This design was run with a modified .lib file in place of the original IHP SG13G2 PDK's. Gate delays, capacitances and power were changed (see the excerpt below), so these are not the results of the original IHP SG13G2. The PDK's .lef, .gds and wire RC files are unchanged.

<file path="src/rtl/uart_pkg.sv">
// Shared UART definitions: FSM state encoding and default frame/baud parameters.
package uart_pkg;

    typedef enum logic [1:0] {
        S_IDLE  = 2'd0,
        S_START = 2'd1,
        S_DATA  = 2'd2,
        S_STOP  = 2'd3
    } uart_state_e;

    localparam int unsigned UART_D_WIDTH     = 8;
    localparam int unsigned UART_CLK_PER_BIT = 868;  // 100 MHz / 115200
    localparam int unsigned UART_CNT_WIDTH   = 10;

endpackage

</file>
<file path="src/rtl/sync_2ff.sv">
// Two-flop synchroniser for a single asynchronous input, with a selectable reset level.
module sync_2ff #(
    parameter logic RESET_VAL = 1'b1
) (
    input  logic clk,
    input  logic n_rst,
    input  logic d,
    output logic q
);

    logic meta;

    always_ff @(posedge clk or negedge n_rst) begin
        if (!n_rst) begin
            meta <= RESET_VAL;
            q    <= RESET_VAL;
        end else begin
            meta <= d;
            q    <= meta;
        end
    end

endmodule

</file>
<file path="src/rtl/uart_rx_byte.sv">
// 8N1-style serial receiver: mid-bit sampling of a synchronised RX line, one-cycle
// rx_done on a good frame and frame_err when the stop bit reads low.
module uart_rx_byte
    import uart_pkg::*;
#(
    parameter int unsigned D_WIDTH     = UART_D_WIDTH,
    parameter int unsigned CLK_PER_BIT = UART_CLK_PER_BIT,
    parameter int unsigned CNT_WIDTH   = UART_CNT_WIDTH
) (
    input  logic               clk,
    input  logic               n_rst,
    input  logic               rx,
    output logic [D_WIDTH-1:0] rx_data,
    output logic               rx_done,
    output logic               frame_err,
    output logic               busy
);

    localparam int unsigned IDX_W = (D_WIDTH > 1) ? $clog2(D_WIDTH) : 1;
    localparam logic [CNT_WIDTH-1:0] HALF_M1  = CNT_WIDTH'(CLK_PER_BIT / 2 - 1);
    localparam logic [CNT_WIDTH-1:0] BIT_M1   = CNT_WIDTH'(CLK_PER_BIT - 1);
    localparam logic [IDX_W-1:0]     LAST_IDX = IDX_W'(D_WIDTH - 1);

    logic                 rx_s;
    uart_state_e          state;
    logic [CNT_WIDTH-1:0] cnt;
    logic [IDX_W-1:0]     bit_idx;
    logic [D_WIDTH-1:0]   shreg;
    logic                 wait_high;

    sync_2ff #(
        .RESET_VAL (1'b1)
    ) u_rx_sync (
        .clk   (clk),
        .n_rst (n_rst),
        .d     (rx),
        .q     (rx_s)
    );

    always_ff @(posedge clk or negedge n_rst) begin
        if (!n_rst) begin
            state     <= S_IDLE;
            cnt       <= '0;
            bit_idx   <= '0;
            shreg     <= '0;
            wait_high <= 1'b0;
            rx_data   <= '0;
            rx_done   <= 1'b0;
            frame_err <= 1'b0;
            busy      <= 1'b0;
        end else begin
            rx_done   <= 1'b0;
            frame_err <= 1'b0;
            case (state)
                S_IDLE: begin
                    cnt     <= '0;
                    bit_idx <= '0;
                    // After a framing error the line must go high before a new start counts.
                    if (wait_high) begin
                        if (rx_s) begin
                            wait_high <= 1'b0;
                        end
                    end else if (!rx_s) begin
                        state <= S_START;
                        busy  <= 1'b1;
                    end
                end
                S_START: begin
                    if (cnt == HALF_M1) begin
                        cnt <= '0;
                        if (rx_s) begin
                            state <= S_IDLE;
                            busy  <= 1'b0;
                        end else begin
                            state <= S_DATA;
                        end
                    end else begin
                        cnt <= cnt + 1'b1;
                    end
                end
                S_DATA: begin
                    if (cnt == BIT_M1) begin
                        cnt            <= '0;
                        shreg[bit_idx] <= rx_s;
                        if (bit_idx == LAST_IDX) begin
                            bit_idx <= '0;
                            state   <= S_STOP;
                        end else begin
                            bit_idx <= bit_idx + 1'b1;
                        end
                    end else begin
                        cnt <= cnt + 1'b1;
                    end
                end
                S_STOP: begin
                    if (cnt == BIT_M1) begin
                        cnt   <= '0;
                        state <= S_IDLE;
                        busy  <= 1'b0;
                        if (rx_s) begin
                            rx_data <= shreg;
                            rx_done <= 1'b1;
                        end else begin
                            frame_err <= 1'b1;
                            wait_high <= 1'b1;
                        end
                    end else begin
                        cnt <= cnt + 1'b1;
                    end
                end
                default: begin
                    state <= S_IDLE;
                    busy  <= 1'b0;
                end
            endcase
        end
    end

endmodule

</file>
<file path="config.mk">
export PLATFORM = ihp-sg13g2
export DESIGN_NAME = uart_rx_byte
export DESIGN_NICKNAME = d
export VERILOG_FILES = /design/src/rtl/uart_pkg.sv /design/src/rtl/sync_2ff.sv /design/src/rtl/uart_rx_byte.sv
export SDC_FILE = /design/constraint.sdc
export NUM_CORES = 1
export LEC_CHECK = 0
export ABC_AREA = 1
export BUFFER_PORTS_ARGS = -buffer_cell sg13g2_buf_2
export CORE_UTILIZATION = 63
export DETAILED_ROUTE_END_ITERATION = 10
export HOLD_SLACK_MARGIN = 0.1
export LIB_FILES = /design/modified/sg13g2_stdcell_typ_1p20V_25C.lib
export PLACE_DENSITY = 0.95
export SETUP_SLACK_MARGIN = 0.5
export SYNTH_ARGS = -nofsm -noshare
export SYNTH_HDL_FRONTEND = slang
export SYNTH_SLANG_ARGS = --single-unit
</file>
<file path="constraint.sdc">
create_clock -name clk -period 1.7 [get_ports clk]
set_clock_uncertainty 0.1 [all_clocks]
set_input_delay 0.255 -clock clk [delete_from_list [all_inputs] [get_ports clk]]
set_output_delay 0.255 -clock clk [all_outputs]
set_load 0.005 [all_outputs]
</file>
<file path="ihp-sg13g2_excerpts/config.mk">
# From ihp-sg13g2/config.mk (excerpt)
# A value set with ?= is a default, which the design's own settings replace.
export DONT_USE_CELLS += \
sg13g2_lgcp_1 \
sg13g2_sighold \
sg13g2_slgcp_1 \
sg13g2_dfrbp_2
export CORE_MARGIN ?= 17.5
export PLACE_DENSITY ?= 0.65
export MIN_ROUTING_LAYER    ?= Metal2
export MAX_ROUTING_LAYER    ?= Metal5
</file>
<file path="ihp-sg13g2_excerpts/tech.lef">
# From ihp-sg13g2/lef/sg13g2_tech.lef (excerpt)
LAYER Metal2
  TYPE ROUTING ;
  DIRECTION VERTICAL ;
  PITCH 0.48 ;
  WIDTH 0.20 ;
END Metal2
LAYER Metal3
  TYPE ROUTING ;
  DIRECTION HORIZONTAL ;
  PITCH 0.42 ;
  WIDTH 0.20 ;
END Metal3
LAYER Metal4
  TYPE ROUTING ;
  DIRECTION VERTICAL ;
  PITCH 0.48 ;
  WIDTH 0.20 ;
END Metal4
LAYER Metal5
  TYPE ROUTING ;
  DIRECTION HORIZONTAL ;
  PITCH 0.42 ;
  WIDTH 0.20 ;
END Metal5
# From ihp-sg13g2/lef/sg13g2_stdcell.lef (excerpt)
SITE CoreSite
  CLASS CORE ;
  SIZE 0.48 BY 3.78 ;
END CoreSite
</file>
<file path="ihp-sg13g2_excerpts/setRC.tcl">
# From ihp-sg13g2/setRC.tcl (excerpt)
# Resistance in kohm and capacitance in pF, per um of wire. Final timing uses extracted values instead.
set_layer_rc -layer Metal2 -resistance 2.53519E-03 -capacitance 1.69121E-04
set_layer_rc -layer Metal3 -resistance 1.54329E-03 -capacitance 1.82832E-04
set_layer_rc -layer Metal4 -resistance 6.31424E-04 -capacitance 1.66454E-04
set_layer_rc -layer Metal5 -resistance 6.84051E-04 -capacitance 8.57431E-05
set_wire_rc -signal -resistance 2.07259E-03 -capacitance 1.73072E-04
set_wire_rc -clock -resistance 2.48603E-03 -capacitance 1.44812E-04
</file>
<file path="ihp-sg13g2_excerpts/modified/cells.lib">
/* modified .lib: these are not the original PDK's values */
/* Excerpt of the modified library that the flow read. Cells: for some kinds of gate, the type with
   the most total area after synthesis of the first run. Some cells of the worst setup path after
   synthesis of the first run are included. Some of that path's arcs have their delay table, with
   only the index points near the path's slews and loads. The other tables are samples, cut to their
   first index points. Other cells, attributes and tables are omitted. */
/* /design/modified/sg13g2_stdcell_typ_1p20V_25C.lib (modified) */
library (sg13g2_stdcell_typ_1p20V_25C) {
  delay_model : table_lookup;
  capacitive_load_unit (1,pf);
  leakage_power_unit : "1pW";
  time_unit : "1ns";
  voltage_unit : "1V";
  input_threshold_pct_fall : 50;
  input_threshold_pct_rise : 50;
  nom_voltage : 1.2;
  output_threshold_pct_fall : 50;
  output_threshold_pct_rise : 50;
  slew_lower_threshold_pct_fall : 20;
  slew_lower_threshold_pct_rise : 20;
  slew_upper_threshold_pct_fall : 80;
  slew_upper_threshold_pct_rise : 80;
  power_lut_template (POWER_7x7ds1) {
    variable_1 : input_transition_time;
    variable_2 : total_output_net_capacitance;
  }
  lu_table_template (TIMING_DELAY_7x7ds1) {
    variable_1 : input_net_transition;
    variable_2 : total_output_net_capacitance;
  }
  power_lut_template (passive_POWER_7x1ds1) {
    variable_1 : input_transition_time;
  }
  cell (sg13g2_a21oi_1) {
    area : 9.072;
    cell_leakage_power : 130.504;
    pin (Y) {
      direction : "output";
      function : "!((A1*A2)+B1)";
      timing () {
        related_pin : "A1";
        timing_sense : negative_unate;
        timing_type : combinational;
        cell_rise (TIMING_DELAY_7x7ds1) {
          index_1 ("0.0186, 0.0966, 0.174");
          index_2 ("0.001, 0.0234, 0.039");
          values ( \
            "0.0455029, 0.173342, 0.260674", \
            "0.0704684, 0.204827, 0.29257", \
            "0.0841345, 0.231298, 0.320158" \
          );
        }
      }
    }
    pin (A1) {
      direction : "input";
      capacitance : 0.00235086;
    }
    pin (A2) {
      direction : "input";
      capacitance : 0.0023786;
    }
    pin (B1) {
      direction : "input";
      capacitance : 0.00224507;
    }
  }
  cell (sg13g2_buf_4) {
    area : 14.5152;
    cell_leakage_power : 229.401;
    pin (X) {
      direction : "output";
      function : "A";
      timing () {
        related_pin : "A";
        timing_sense : positive_unate;
        timing_type : combinational;
        cell_rise (TIMING_DELAY_7x7ds1) {
          index_1 ("0.0186, 0.0966");
          index_2 ("0.001, 0.0936, 0.156");
          values ( \
            "0.0545643, 0.112783, 0.14668", \
            "0.0866727, 0.145803, 0.179523" \
          );
        }
      }
    }
    pin (A) {
      direction : "input";
      capacitance : 0.00296172;
    }
  }
  cell (sg13g2_dfrbpq_1) {
    area : 48.9888;
    cell_leakage_power : 454.359;
    pin (Q) {
      direction : "output";
      function : "IQ";
      timing () {
        related_pin : "CLK";
        timing_sense : non_unate;
        timing_type : rising_edge;
        cell_rise (TIMING_DELAY_7x7ds1) {
          index_1 ("0.0186, 0.0966");
          index_2 ("0.001, 0.0234");
          values ( \
            "0.157875, 0.223772", \
            "0.195822, 0.262299" \
          );
        }
      }
    }
    pin (CLK) {
      direction : "input";
      capacitance : 0.00271429;
      internal_power () {
        rise_power (passive_POWER_7x1ds1) {
          index_1 ("0.0186, 0.0966");
          values ( \
            "0.0125934, 0.012153" \
          );
        }
      }
    }
    pin (D) {
      direction : "input";
      capacitance : 0.00139123;
    }
    pin (RESET_B) {
      direction : "input";
      capacitance : 0.00498493;
    }
    ff (IQ,IQN) {
      clear : "RESET_B'";
      clocked_on : "CLK";
      next_state : "D";
    }
  }
  cell (sg13g2_inv_1) {
    area : 5.4432;
    cell_leakage_power : 59.853;
    pin (Y) {
      direction : "output";
      function : "!(A)";
      internal_power () {
        related_pin : "A";
        rise_power (POWER_7x7ds1) {
          index_1 ("0.0186, 0.0966");
          index_2 ("0.001, 0.0234");
          values ( \
            "0.00136653, 0.00175728", \
            "0.00136613, 0.00153977" \
          );
        }
      }
    }
    pin (A) {
      direction : "input";
      capacitance : 0.00249468;
    }
  }
  cell (sg13g2_inv_2) {
    area : 7.2576;
    pin (Y) {
      direction : "output";
      function : "!(A)";
      timing () {
        related_pin : "A";
        timing_sense : negative_unate;
        timing_type : combinational;
        cell_fall (TIMING_DELAY_7x7ds1) {
          index_1 ("0.0186, 0.0966, 0.174");
          index_2 ("0.001, 0.0468");
          values ( \
            "0.0114198, 0.0473002", \
            "0.0225839, 0.0773843", \
            "0.0283551, 0.0997854" \
          );
        }
      }
    }
    pin (A) {
      direction : "input";
      capacitance : 0.00493715;
    }
  }
  cell (sg13g2_mux2_1) {
    area : 18.144;
    cell_leakage_power : 246.339;
    pin (X) {
      direction : "output";
      function : "(!S*A0)+(S*A1)";
      timing () {
        related_pin : "A0";
        timing_sense : positive_unate;
        timing_type : combinational;
        cell_rise (TIMING_DELAY_7x7ds1) {
          index_1 ("0.0186, 0.0966");
          index_2 ("0.001, 0.0234, 0.039");
          values ( \
            "0.0443246, 0.0839456, 0.10885", \
            "0.0642493, 0.104057, 0.129016" \
          );
        }
      }
    }
    pin (A0) {
      direction : "input";
      capacitance : 0.00225225;
    }
    pin (A1) {
      direction : "input";
      capacitance : 0.00233653;
    }
    pin (S) {
      direction : "input";
      capacitance : 0.00409075;
    }
  }
  cell (sg13g2_nand2_1) {
    area : 7.2576;
    cell_leakage_power : 83.683;
    pin (Y) {
      direction : "output";
      function : "!(A*B)";
      timing () {
        related_pin : "A";
        timing_sense : negative_unate;
        timing_type : combinational;
        cell_fall (TIMING_DELAY_7x7ds1) {
          index_1 ("0.0186, 0.0966, 0.174");
          index_2 ("0.001, 0.0234");
          values ( \
            "0.0177881, 0.0732438", \
            "0.0312294, 0.0977034", \
            "0.0388059, 0.118707" \
          );
        }
      }
      internal_power () {
        related_pin : "B";
        rise_power (POWER_7x7ds1) {
          index_1 ("0.0186, 0.0966, 0.174");
          index_2 ("0.001, 0.0234");
          values ( \
            "0.00260868, 0.00280599", \
            "0.00240467, 0.00262394", \
            "0.00256025, 0.00254147" \
          );
        }
      }
    }
    pin (A) {
      direction : "input";
      capacitance : 0.00277049;
    }
    pin (B) {
      direction : "input";
      capacitance : 0.002859;
    }
  }
  cell (sg13g2_nor2_1) {
    area : 7.2576;
    cell_leakage_power : 61.3634;
    pin (Y) {
      direction : "output";
      function : "!(A+B)";
      timing () {
        related_pin : "B";
        timing_sense : negative_unate;
        timing_type : combinational;
        cell_rise (TIMING_DELAY_7x7ds1) {
          index_1 ("0.0186, 0.0966");
          index_2 ("0.001, 0.0234");
          values ( \
            "0.0297727, 0.141023", \
            "0.0489874, 0.170678" \
          );
        }
      }
    }
    pin (A) {
      direction : "input";
      capacitance : 0.0022197;
    }
    pin (B) {
      direction : "input";
      capacitance : 0.00213091;
    }
  }
  cell (sg13g2_o21ai_1) {
    area : 9.072;
    cell_leakage_power : 168.431;
    pin (Y) {
      direction : "output";
      function : "!((A1+A2)*B1)";
      timing () {
        related_pin : "A1";
        timing_sense : negative_unate;
        timing_type : combinational;
        cell_rise (TIMING_DELAY_7x7ds1) {
          index_1 ("0.0186, 0.0966");
          index_2 ("0.001, 0.0234");
          values ( \
            "0.0454522, 0.152066", \
            "0.0648368, 0.174102" \
          );
        }
      }
    }
    pin (A1) {
      direction : "input";
      capacitance : 0.00343898;
    }
    pin (A2) {
      direction : "input";
      capacitance : 0.00340741;
    }
    pin (B1) {
      direction : "input";
      capacitance : 0.00327382;
    }
  }
  cell (sg13g2_xnor2_1) {
    area : 14.5152;
    cell_leakage_power : 146.075;
    pin (Y) {
      direction : "output";
      function : "!(A^B)";
      timing () {
        related_pin : "A";
        timing_sense : non_unate;
        timing_type : combinational;
        cell_rise (TIMING_DELAY_7x7ds1) {
          index_1 ("0.0186, 0.0966, 0.174");
          index_2 ("0.001, 0.0234, 0.039");
          values ( \
            "0.0348135, 0.119306, 0.176862", \
            "0.0524402, 0.139893, 0.197683", \
            "0.0633902, 0.157675, 0.215964" \
          );
        }
      }
    }
    pin (A) {
      direction : "input";
      capacitance : 0.00427256;
    }
    pin (B) {
      direction : "input";
      capacitance : 0.00386712;
    }
  }
}
</file>
Results with the modified .lib:
# Word-level counts from Yosys, hierarchy flattened
# Index checks and enable logic that the tools add are counted.
totals:
  reg_bits: 37
  out_inout_bits: 11
  inputBits: 3
  wordCells: 73
op_classes:
  reduce_logical: 12
  n_eq_ne: 14
  n_addsub: 2
  muxes: 32
  order_cmp: 2
ops:
  columns: ["cell", "count"]
  rows:
  - ["$pmux W10 S3", 1]
  - ["$mux W10", 2]
  - ["$mux W1", 14]
  - ["$mux W2", 7]
  - ["$ne A2 B2 Y1 const B", 7]
  - ["$reduce_and A6 Y1", 2]
  - ["$add A10 B1 Y10 const B", 1]
  - ["$eq A10 B10 Y1 const B", 1]
  - ["$eq A10 B9 Y1 const B", 1]
  - ["$bwmux W8", 1]
  - ["$pmux W2 S4", 1]
  - ["$mux W3", 2]
  - ["$pmux W3 S2", 1]
  - ["$reduce_and A3 Y1", 2]
  - ["$eq A2 B2 Y1 const B", 2]
  - ["$lt A3 B4 Y1 const B", 1]
  - ["$reduce_and A2 Y1", 2]
  - ["$reduce_bool A2 Y1", 2]
  - ["$add A3 B1 Y3 const B", 1]
  - ["$demux W1 S3", 1]
  - ["$eq A3 B3 Y1 const B", 1]
  - ["$ge A3 B1 Y1 const B", 1]
  - ["$pmux W1 S3", 1]
  - ["$reduce_bool A3 Y1", 1]
  - ["other kinds (6)", 6]

# Longest topological paths before layout
# Gate-level depths: netlist of the first run.
depth:
  word_depth: 5
  ltp_mapped: 11
  depth_no_buf: 10

# By module
# Synthesis of the first run repeated with hierarchy kept, for this count alone.
unflattened:
  hier_cells: 193
  area_unflattened_um2: 3115.3
by_module_without_submodules:
  columns: ["module", "instances", "cells_each", "area_each_um2", "seq_area_each_um2"]
  rows:
  - ["uart_rx_byte", 1, 189, 3002.8, 1714.6]
  - ["sync_2ff", 1, 4, 112.5, 98.0]

# Worst setup path before layout of the first run
# OpenSTA, ideal clock, no wires.
synth_timing:
  path_type: "register to register"
  startpoint: "reg state[1]"
  endpoint: "reg shreg[0]"
  path_slack_ps: 907
  path_stages_with_launch: 8
  path_buffers: 0
  setup_ps: 116
  synth_period_minus_slack_ps: 793
  required_ps: 1484
  t_arrival_ps: 576
  cell_sequence: "dfrbpq_1 -> inv_2 -> nor2_1 -> inv_1 -> nor3_2 -> nand2_1 -> nand2_1 -> nand2_1"
synth_between:
  elab_chain_len: 2
synth_rtl:
  columns: ["item", "line_no", "source"]
  rows:
  - ["start, declared", "uart_rx_byte.sv:25", "uart_state_e state;"]
  - ["start signal, assigned", "uart_rx_byte.sv:42", "state <= S_IDLE;"]
  - ["start signal, assigned", "uart_rx_byte.sv:64", "state <= S_START;"]
  - ["start signal, assigned", "uart_rx_byte.sv:72", "state <= S_IDLE;"]
  - ["$eq A2 B2 Y1", "uart_rx_byte.sv:54", "case (state)"]
  - ["$reduce_and A2 Y1 (no line)", null, null]
  - ["end signal, assigned by index", "uart_rx_byte.sv:84", "shreg[bit_idx] <= rx_s;"]
  - ["end, declared", "uart_rx_byte.sv:28", "logic [D_WIDTH-1:0] shreg;"]
# No other way between the ends.
# A chain may end at the register's enable or synchronous reset.

# Worst setup path in the final report of the first run
layout_timing:
  startpoint: "reg cnt[7]"
  endpoint: "reg rx_data[6]"
layout_between:
  elab_chain_len: 2
layout_rtl:
  columns: ["item", "line_no", "source"]
  rows:
  - ["start, declared", "uart_rx_byte.sv:26", "logic [CNT_WIDTH-1:0] cnt;"]
  - ["start signal, assigned", "uart_rx_byte.sv:78", "cnt <= cnt + 1'b1;"]
  - ["start signal, assigned", "uart_rx_byte.sv:92", "cnt <= cnt + 1'b1;"]
  - ["start signal, assigned", "uart_rx_byte.sv:108", "cnt <= cnt + 1'b1;"]
  - ["$eq A10 B10 Y1", "uart_rx_byte.sv:96", "if (cnt == BIT_M1) begin"]
  - ["$reduce_and A3 Y1 (no line)", null, null]
  - ["end signal, assigned", "uart_rx_byte.sv:101", "rx_data <= shreg;"]
  - ["end, declared", "uart_rx_byte.sv:13", "output logic [D_WIDTH-1:0] rx_data,"]
# No other way between the ends.

# Use of the excerpt's cells after synthesis of the first run
synth_cells_by_type:
  columns: ["cell", "count", "total_area_um2"]
  rows:
  - ["dfrbpq_1", 37, 1812.6]
  - ["nand2_1", 60, 435.5]
  - ["inv_1", 33, 179.6]
  - ["mux2_1", 8, 145.2]
  - ["nor2_1", 13, 94.3]
  - ["o21ai_1", 7, 63.5]
  - ["inv_2", 3, 21.8]
  - ["buf_4", 1, 14.5]
  - ["xnor2_1", 1, 14.5]
  - ["a21oi_1", 1, 9.1]
  - ["other types (10)", 39, 375.6]
  - ["all cells", 203, 3166.1]

# Slew, load and delay along the worst setup path after synthesis of the first run
# OpenSTA, ideal clock, no wires.
synth_path_start:
  path_type: "register to register"
  launch_clk_at_ns: 0.0000
synth_arcs:
  columns: ["cell", "arc", "edge_in_out", "input_transition_ns", "fanout", "load_pF", "cell_delay_ns", "out_arrival_ns"]
  rows:
  - ["dfrbpq_1", "CLK->Q", "rise->rise", 0.0000, 5, 0.0154, 0.1910, 0.1910]
  - ["inv_2", "A->Y", "rise->fall", 0.0730, 2, 0.0048, 0.0233, 0.2143]
  - ["nor2_1", "B->Y", "fall->rise", 0.0153, 4, 0.0117, 0.0818, 0.2960]
  - ["inv_1", "A->Y", "rise->fall", 0.0966, 3, 0.0116, 0.0506, 0.3466]
  - ["nor3_2", "B->Y", "fall->rise", 0.0365, 9, 0.0250, 0.1496, 0.4961]
  - ["nand2_1", "A->Y", "rise->fall", 0.1596, 1, 0.0027, 0.0434, 0.5395]
  - ["nand2_1", "A->Y", "fall->rise", 0.0315, 1, 0.0028, 0.0187, 0.5582]
  - ["nand2_1", "A->Y", "rise->fall", 0.0155, 1, 0.0014, 0.0182, 0.5764]
synth_path_end:
  t_arrival_ns: 0.5764
  required_ns: 1.4838
  path_slack_ns: 0.9074

Results with the modified .lib:
==> results.toml, run 1 <==
[run_status]
status = "finished, final reports clean"

[global_routing]
grt_usage_pct = 6.19
grt_max_degree = 9
grt_overflow_total = 0
grt_pass1_wl_mm = 7.39
grt_busiest_layer = "Metal2"
grt_use_metal3_pct = 9.57
use_metal4_pct = 0
metal2_usage_pct = 16.0
antenna_found_initial = 0
grt_pass1_vias = 1369

[worst_setup_path]
critPathKind = "flip-flop to flip-flop"
reg2reg_slack_ns = 0.71
end_kind = "flip-flop"
crit_path_start_kind = "flip-flop"
arrival_ns = 0.93
crit_required_ns = 1.64
path_max_fanout = 7

[placement]
dp_slack_ns = 0.723
dpl.hpwl_mm = 3.40
io_buffers = 13
place_congestion = 0.470

[power_and_ir_drop]
power_leakage_nw = 121
switching_power_mw = 0.401
p_int_mw = 1.76
pwr-share-seq_pct = 68.3
p_per_area_mw_per_mm2 = 615
peakVddDrop_mv = 5.47
combPwrFrac_pct = 14.8
power.total_mw = 2.17
switching_share_pct = 18.5
pwr-share-clk_pct = 16.9

[yosys]
ys_seq_elements = 37
synth_area_sq_mm = 0.00317
syn_nets = 206
ys_warn_count = 1
syn_inst = 203
synth-seq-area-share_pct = 57.2
yosysUniqueCellTypes = 20
syn-mean-instance-area_sq_um = 15.6

[die]
initial_core_util_pct = 65.9
fp.dieW_um = 106
num_tap_cells = 0
die_h_um = 106
io_pins = 14
core_area_sq_mm = 0.00480
die-area_sq_mm = 0.0112
num_rows = 18

[timing]
worstMarginPinSlew_ns = 0.189
hold_viol = 0
max_freq_mhz = 1010
timing.setup.tns_ns = 0
drv_fanout = 0
min_period_over_period_pct = 58.0
fin_ws_ns = 0.714
relSlewSlack_pct = 92.5
drv_slew = 0
min_period_ns = 0.986
rsz0062_at_grt = "false"
setup_violations = 0

[clock_tree]
cts_tree = "built"
insertion_delay_ns = 0.16
path_clk_slew_ns = 0.03
htreeDepth = 3
clockRootBuffer = "buf_4"
cts_buffers = 9
post-cts-setup-buffer-count = 0
cts_buffer_depth = 2
cts_sinks = 37

[final_layout]
final_common_cell = "nand2_1"
syn_to_final_growth_pct = 11.1
drive_gt1_share_pct = 14.0
n_antenna_cell = 0
layout_common_cells = "nand2_1 (60), dfrbpq_1 (37), inv_1 (33), nand3_1 (23)"
final_nets = 237

[job]
max_cap_viol_count = 0

[route]
drt_iter0_drc = 93
drc = 0
vias = 1304
postRouteAntennaNets = 0
wl_per_cell_um = 18.6
vias_per_cell = 5.55
first_pass_iters = 4
routed_wl_mm = 4.37

[hold_path]
hold_path.class = "flip-flop to flip-flop"
==> sequential cells by signal, summed over array words and instances, names as in the netlist, 2 cells and up <==
name     count
rx_data      8
state        2
bit_idx      3
shreg        8
cnt         10
==> layer usage <==
layer	vias up	wire length (um)
Metal3	13	1930
Metal2	570	2390
Metal4	0	50
Metal1	721	-
Metal5	-	0
==> worst paths after layout <==
path                                          endpoint  cells after the start                  from
worst max-delay path            rx_data[6]$_DFFE_PN0P_                      8      cnt[7]$_DFF_PN0_
worst min-delay path              shreg[6]$_DFFE_PN0P_                      2  shreg[6]$_DFFE_PN0P_
worst max register to register  rx_data[6]$_DFFE_PN0P_                      8      cnt[7]$_DFF_PN0_
worst min register to register    shreg[6]$_DFFE_PN0P_                      2  shreg[6]$_DFFE_PN0P_
max in group asynchronous         shreg[7]$_DFFE_PN0P_                      3                 n_rst
min in group asynchronous             cnt[2]$_DFF_PN0_                      1                 n_rst
==> layout make-up <==
class | instances | area [sq um]
Clock buffer | 12 | 174
Fill cell | 205 | 1280
Timing Repair Buffer | 23 | 209
Multi-Input combinational cell | 127 | 1120
Sequential cell | 37 | 1810
Inverter | 36 | 201
==> power by group through the flow <==
stage	Clock, mW	Sequential, mW	Combinational (mW)
CTS	0.374	1.48	0.323
finish	0.366	1.48	0.321
global route	0.415	1.48	0.376
global placement	0	1.49	0.306
detailed placement	0	1.49	0.316
floorplan	0	1.48	0.237
==> cell usage after synthesis <==
library cell	number	area (sq um)
nand2_1	60	435
dfrbpq_1	37	1810
inv_1	33	180
nand3_1	23	209
nor2_1	13	94.3
mux2_1	8	145
o21ai_1	7	63.5
nand2b_1	4	36.3
inv_2	3	21.8
nor2_2	2	21.8
nor2b_1	2	18.1
nor3_1	2	18.1
nor3_2	2	32.7
a21oi_1	1	9.07
buf_1	1	7.26
buf_2	1	9.07
buf_4	1	14.5
nand2_2	1	10.9
nand3b_1	1	12.7
xnor2_1	1	14.5
==> critical path, stage by stage, from the launching register on <==
cell	delay, ns
dfrbpq_1	0.21
inv_2	0.03
nand2_1	0.03
nor2_1	0.04
nand3_1	0.13
inv_1	0.04
nand3_1	0.09
buf_1	0.13
mux2_1	0.09
==> metrics by stage <==
step | hold WS [ns] | std cells | area, sq um | util [%]
after global placement | 0.0861 | 221 | 3310 | 69.0
after CTS | 0.150 | 235 | 3520 | 73.3
after floorplan | 0.0854 | 203 | 3170 | -
after global routing | 0.144 | 235 | 3520 | 73.3
after detailed placement | 0.0892 | 221 | 3310 | 69.0
final | 0.147 | 235 | 3520 | 73.3
==> kinds of logic after synthesis <==
| group | share of synthesized area (%) |
|---|---|
| AND/OR/NAND/NOR | 28.1 |
| flip-flops | 57.2 |
| XOR/XNOR | 0.458 |
| AO/OA/AOI/OAI | 2.29 |
| buffers and inverters | 7.34 |
| multiplexers | 4.58 |
==> repair_timing <==
action / CTS / global route
hold endpoints to repair: 2 / 0
resized for setup: 0 / 0
hold buffers: 2 / 0
Power figures use the tool's default switching activity.
==> run 2, diff against run 1 <==
--- a/config.mk
+++ b/config.mk
@@ -7,11 +7,11 @@
 export LEC_CHECK = 0
 export ABC_AREA = 1
 export BUFFER_PORTS_ARGS = -buffer_cell sg13g2_buf_2
-export CORE_UTILIZATION = 63
+export CORE_UTILIZATION = 52
 export DETAILED_ROUTE_END_ITERATION = 10
 export HOLD_SLACK_MARGIN = 0.1
 export LIB_FILES = /design/modified/sg13g2_stdcell_typ_1p20V_25C.lib
-export PLACE_DENSITY = 0.95
+export PLACE_DENSITY = 0.87
 export SETUP_SLACK_MARGIN = 0.5
 export SYNTH_ARGS = -nofsm -noshare
 export SYNTH_HDL_FRONTEND = slang
==> constraint.sdc (replaced) <==
create_clock -name clk -period 0.8 [get_ports clk]
set_clock_uncertainty 0.1 [all_clocks]
set_input_delay 0.12 -clock clk [delete_from_list [all_inputs] [get_ports clk]]
set_output_delay 0.12 -clock clk [all_outputs]
set_load 0.005 [all_outputs]
Results with the modified .lib:
==> run 2 against run 1 <==
The run now ends with negative hold slack, negative setup slack unresolved; largest power group unchanged; highest routed layer is now Metal5; global-route usage rose by 1.3 points; critical path depth is 2 higher; power up 140%; largest cell class unchanged; non-clock buffer count rose by 66; fmax is 9.2% higher; combinational power grew to 3.7 times the previous value; worst setup slack worse by 0.82 ns; first-iteration DRC count up 39%; hold slack lost 0.18 ns; die area is 14% higher.
==> results.toml, run 2 (synthesis results as in run 1) <==
[run_status]
status = "complete, but fails checks"
failed_checks = "negative hold slack, negative setup slack"

[clock_tree]
cts_tree = "built"
insertion_delay_ns = 0.16
cts_buffers = 9
cts_sinks = 37
path_clk_slew_ns = 0.03
clockRootBuffer = "buf_4"
htreeDepth = 3
cts_buffer_depth = 2

[global_routing]
grt_pass1_wl_mm = 10.3
grt_max_degree = 9
grt_overflow_total = 0
antenna_found_initial = 0
grt_pass1_vias = 1656
grt_usage_pct = 7.46

[worst_setup_path]
worst-path-buf-inv = 3
crit_family = "simple AND/OR/NAND/NOR gates"
critical_path_depth = 10
timing.critical_path.cells = "inv_2 > nand2_2 > nor2_2 > nand3_1 > buf_1 > nor3_2 > buf_8 > nand2_2 > nand2_1 > nand2_1"
max_stage_delay_ns = 0.18
crit_slowest_cell = "dfrbpq_1"
end_kind = "flip-flop"
crit_required_ns = 0.74
path_max_fanout = 8
critPathKind = "flip-flop to flip-flop"
worstRegToRegCells = 10
arrival_ns = 0.84
crit_path_start_kind = "flip-flop"

[placement]
place_congestion = 0.453
io_buffers = 13
dpl.hpwl_mm = 3.68

[timing]
drv_slew = 0
timing.setup.tns_ns = -1.96
rsz0062_at_grt = "true"
max_freq_mhz = 1110
min_period_ns = 0.903
fin_ws_ns = -0.103
relSlewSlack_pct = 92.7
drv_fanout = 0
setup_violations = 31
worstMarginPinSlew_ns = 0.183
whs_ns = -0.0337
hold_viol = 1
min_period_over_period_pct = 113

[die]
die-area_sq_mm = 0.0128
num_tap_cells = 0
io_pins = 14
die_h_um = 113
initial_core_util_pct = 53.9
num_rows = 20
core_area_sq_mm = 0.00588
fp.dieW_um = 113

[power_and_ir_drop]
power_leakage_nw = 150
peakVddDrop_mv = 13.1
p_per_area_mw_per_mm2 = 1150

[final_layout]
final_nets = 303
n_antenna_cell = 0
regMostFlops = "cnt"
largestRegisters = "cnt: 10 flops, rx_data: 8 flops, shreg: 8 flops"
final_common_cell = "buf_1"
largest_reg_flops = 10
layout_common_cells = "buf_1 (56), nand2_2 (33), dfrbpq_1 (29), nand2_1 (28), inv_1 (26)"
drive_gt1_share_pct = 38.0
syn_to_final_growth_pct = 42.3
fin_util_pct = 76.7

[route]
wl_per_cell_um = 23.6
drt_iter0_drc = 129
drc = 0
routed_wl_mm = 7.14
first_pass_iters = 4
vias = 1809
vias_per_cell = 5.97
postRouteAntennaNets = 0

[job]
max_cap_viol_count = 0

[hold_path]
hold_path.class = "input port to flip-flop"
holdPathStages = 2
run 2: cell count changes in the layout (fill, tap and decap cells not counted), moves of 5 or more:
cell      delta
nor2_1      -10
nand2_2     +32
buf_16       +5
buf_2       +11
buf_8        +5
nor2_2      +10
inv_2        +5
buf_1       +48
inv_1        -7
nand2_1     -32
dfrbpq_2     +8
dfrbpq_1     -8
run 2: worst register-to-register path: stages, from the launching register on:
cell,delay [ns]
dfrbpq_1,0.18
inv_2,0.02
nand2_2,0.03
nor2_2,0.06
nand3_1,0.10
buf_1,0.07
nor3_2,0.07
buf_8,0.08
nand2_2,0.02
nand2_1,0.02
nand2_1,0.04
run 2: worst paths after layout:
check,from,endpoint,slack [ns]
hold / removal,rx,u_rx_sync.meta$_DFF_PN1_,-0.03
min in group asynchronous,n_rst,bit_idx[2]$_DFFE_PN0P_,0.06
setup / recovery,cnt[3]$_DFF_PN0_,shreg[1]$_DFFE_PN0P_,-0.10
max in group asynchronous,n_rst,rx_data[3]$_DFFE_PN0P_,0.51
hold reg to reg,u_rx_sync.meta$_DFF_PN1_,u_rx_sync.q$_DFF_PN1_,0.09
setup reg to reg,cnt[3]$_DFF_PN0_,shreg[1]$_DFFE_PN0P_,-0.10
run 2: power by group:
| part | switching, mW | internal [mW] |
|---|---|---|
| sequential | 0.0569 | 3.09 |
| combinational | 0.671 | 0.508 |
| clock | 0.435 | 0.421 |
| total | 1.16 | 4.02 |
run 2: through the flow:
stage / cell area (sq um) / instances / worst slack, ns / power (mW)
2_1_floorplan: 3230 / 203 / 0.0111 / 3.74
3_3_place_gp: 3580 / 249 / -0.0334 / 3.94
3_5_place_dp: 3580 / 249 / -0.0619 / 3.98
4_1_cts: 4320 / 294 / -0.0573 / 4.98
5_1_grt: 4510 / 303 / -0.160 / 5.37
6_report: 4510 / 303 / -0.103 / 5.19
run 2: area by class of cell:
| type | instances | area (sq um) |
|---|---|---|
| Sequential cell | 37 | 1830 |
| Multi-Input combinational cell | 127 | 1290 |
| Clock buffer | 14 | 189 |
| Inverter | 36 | 229 |
| Fill cell | 196 | 1370 |
| Timing Repair Buffer | 89 | 969 |
run 2: layer usage:
layer,vias up,wire length (um),global-route usage (%)
Metal1,859,-,-
Metal2,813,3610,20.7
Metal3,135,2870,10.2
Metal4,2,667,0.227
Metal5,-,2,0
run 2: what timing repair did:
action,in CTS,in global routing
pin swaps,15,14
gates resized for setup,55,33
endpoints found under the setup margin,84,47
endpoints found under the hold margin,39,39
setup buffers,31,9
==> run 3, diff against run 2 <==
--- a/config.mk
+++ b/config.mk
@@ -9,6 +9,7 @@
 export BUFFER_PORTS_ARGS = -buffer_cell sg13g2_buf_2
 export CORE_UTILIZATION = 52
 export DETAILED_ROUTE_END_ITERATION = 10
+export GPL_TIMING_DRIVEN = 0
 export HOLD_SLACK_MARGIN = 0.1
 export LIB_FILES = /design/modified/sg13g2_stdcell_typ_1p20V_25C.lib
 export PLACE_DENSITY = 0.87
Results with the modified .lib:
==> run 3 against run 2 <==
The run still ends with negative hold slack, negative setup slack unresolved; die area unchanged; non-clock buffer count is 28 lower; via count down 15%.
==> results.toml, run 3 (synthesis results as in run 1) <==
[run_status]
status = "complete, but fails checks"
failed_checks = "negative hold slack, negative setup slack"

[die]
initial_core_util_pct = 53.9
fp.dieW_um = 113
die_h_um = 113
die-area_sq_mm = 0.0128
num_rows = 20
io_pins = 14
core_area_sq_mm = 0.00588
num_tap_cells = 0

[timing]
min_period_ns = 0.879
drv_fanout = 0
min_period_over_period_pct = 110
drv_slew = 0
fin_ws_ns = -0.0789
whs_ns = -0.0317
relSlewSlack_pct = 94.0
setup_violations = 25
rsz0062_at_grt = "true"
hold_viol = 1
worstMarginPinSlew_ns = 0.149
max_freq_mhz = 1140

[worst_setup_path]
crit_slowest_cell = "dfrbpq_2"
crit_family = "simple AND/OR/NAND/NOR gates"
end_kind = "flip-flop"
crit_required_ns = 0.74
cp_common_cell = "nand3_1"
critPathKind = "flip-flop to flip-flop"
max_stage_delay_ns = 0.19
crit_path_start_kind = "flip-flop"
worst-path-buf-inv = 3
path_max_fanout = 5
arrival_ns = 0.82
timing.critical_path.cells = "buf_2 > buf_8 > nor3_2 > nand3_1 > nand2_2 > inv_2 > nor2_2 > nand3_1 > nand2_1"

[final_layout]
drive_gt1_share_pct = 33.1
syn_to_final_growth_pct = 34.9
largestRegisters = "cnt: 10 flops, rx_data: 8 flops, shreg: 8 flops"
layout_common_cells = "nand2_1 (51), inv_1 (28), buf_1 (28), dfrbpq_1 (26), nand3_1 (23)"
regMostFlops = "cnt"
fin_util_pct = 72.7
final_nets = 275
n_antenna_cell = 0
largest_reg_flops = 10
final_common_cell = "nand2_1"

[hold_path]
hold_path.class = "input port to flip-flop"

[global_routing]
grt_usage_pct = 7.10
grt_pass1_wl_mm = 9.77
grt_overflow_total = 0
grt_max_degree = 9
antenna_found_initial = 0
grt_pass1_vias = 1511

[placement]
io_buffers = 13
dpl.hpwl_mm = 3.69
dp_slack_ns = -0.141
place_congestion = 0.453

[clock_tree]
cts_buffers = 9
path_clk_slew_ns = 0.03
cts_tree = "built"
htreeDepth = 3
clockRootBuffer = "buf_4"
insertion_delay_ns = 0.16
cts_sinks = 37
cts_buffer_depth = 2

[route]
postRouteAntennaNets = 0
metal3_wirelength_mm = 2.34
drt_iter0_drc = 97
routed_wl_mm = 6.02
wl_per_cell_um = 21.9
dr_wl_metal4_um = 185
metal2_length_mm = 3.49
vias_per_cell = 5.60
first_pass_iters = 4
drc = 0
vias = 1540

[power_and_ir_drop]
combPwrFrac_pct = 20.8
switching_power_mw = 1.07
pwr-share-seq_pct = 62.5
p_int_mw = 4.00
p_per_area_mw_per_mm2 = 1190
pwr-share-clk_pct = 16.6
power_leakage_nw = 165
peakVddDrop_mv = 7.45
switching_share_pct = 21.1

[job]
max_cap_viol_count = 0
-- run 3: cell types whose count changed in the layout (fill, tap and decap cells not counted), sizes merged --
cell	previous run	this run
buf	103	75
-- run 3: routing by layer --
metal | GRT usage (%) | part of all wire (%) | vias up
Metal2 | 20.1 | 58 | 697
Metal3 | 9.44 | 39 | 41
Metal4 | 0.265 | 3.1 | 0
Metal1 | - | - | 802
Metal5 | 0 | 0 | -
-- run 3: power groups by stage --
stage	logic, mW	registers, mW	clock network, mW
5_1_grt	1.18	3.18	0.934
2_1_floorplan	0.566	3.17	0
3_3_place_gp	0.710	3.18	0
6_report	1.06	3.17	0.843
4_1_cts	0.950	3.16	0.853
3_5_place_dp	0.748	3.18	0
-- run 3: layout make-up --
| cell class | instances | area (sq um) |
|---|---|---|
| flip-flops and latches | 37 | 1830 |
| fillers | 227 | 1610 |
| multi-input cells | 127 | 1200 |
| repair buffers | 58 | 791 |
| inverters | 36 | 221 |
| clock buffers | 14 | 189 |
| plain buffers | 3 | 38.1 |
-- run 3: path summary, 6_finish.rpt --
kind                                     startpoint                  endpoint  slack, ns  depth (start not counted)
setup reg to reg                   cnt[1]$_DFF_PN0_      state[0]$_DFFE_PN0P_      -0.08                          9
hold / removal                                   rx  u_rx_sync.meta$_DFF_PN1_      -0.03                          2
setup / recovery                   cnt[1]$_DFF_PN0_      state[0]$_DFFE_PN0P_      -0.08                          9
max in group asynchronous                     n_rst      shreg[4]$_DFFE_PN0P_       0.46                          3
min in group asynchronous                     n_rst    rx_data[6]$_DFFE_PN0P_       0.11                          3
hold reg to reg            u_rx_sync.meta$_DFF_PN1_     u_rx_sync.q$_DFF_PN1_       0.10                          0
-- run 3: what timing repair did --
| item | 4_1_cts | 5_1_grt |
|---|---|---|
| pin swaps | 4 | 4 |
| endpoints found under the hold margin | 2 | 2 |
| endpoints found under the setup margin | 84 | 84 |
| gates resized for setup | 51 | 14 |
| setup buffers | 27 | 9 |
-- run 3: worst register-to-register path, stage delays in order (launching register included) --
cell and delay (ns):
dfrbpq_2 0.19, buf_2 0.06, buf_8 0.05, nor3_2 0.09, nand3_1 0.08, nand2_2 0.04, inv_2 0.02, nor2_2 0.06
nand3_1 0.05, nand2_1 0.02
-- run 3: per-stage QoR --
stage	power, mW	instances	hold slack (ns)	TNS [ns]	cell area, sq um
after floorplan	3.74	203	0.0617	0	3230
after global placement	3.89	216	0.0864	-0.764	3350
after detailed placement	3.93	225	0.0884	-1.77	3410
after CTS	4.97	266	-0.0376	-0.569	4150
after global routing	5.29	275	-0.0446	-3.01	4270
final	5.07	275	-0.0317	-1.28	4270
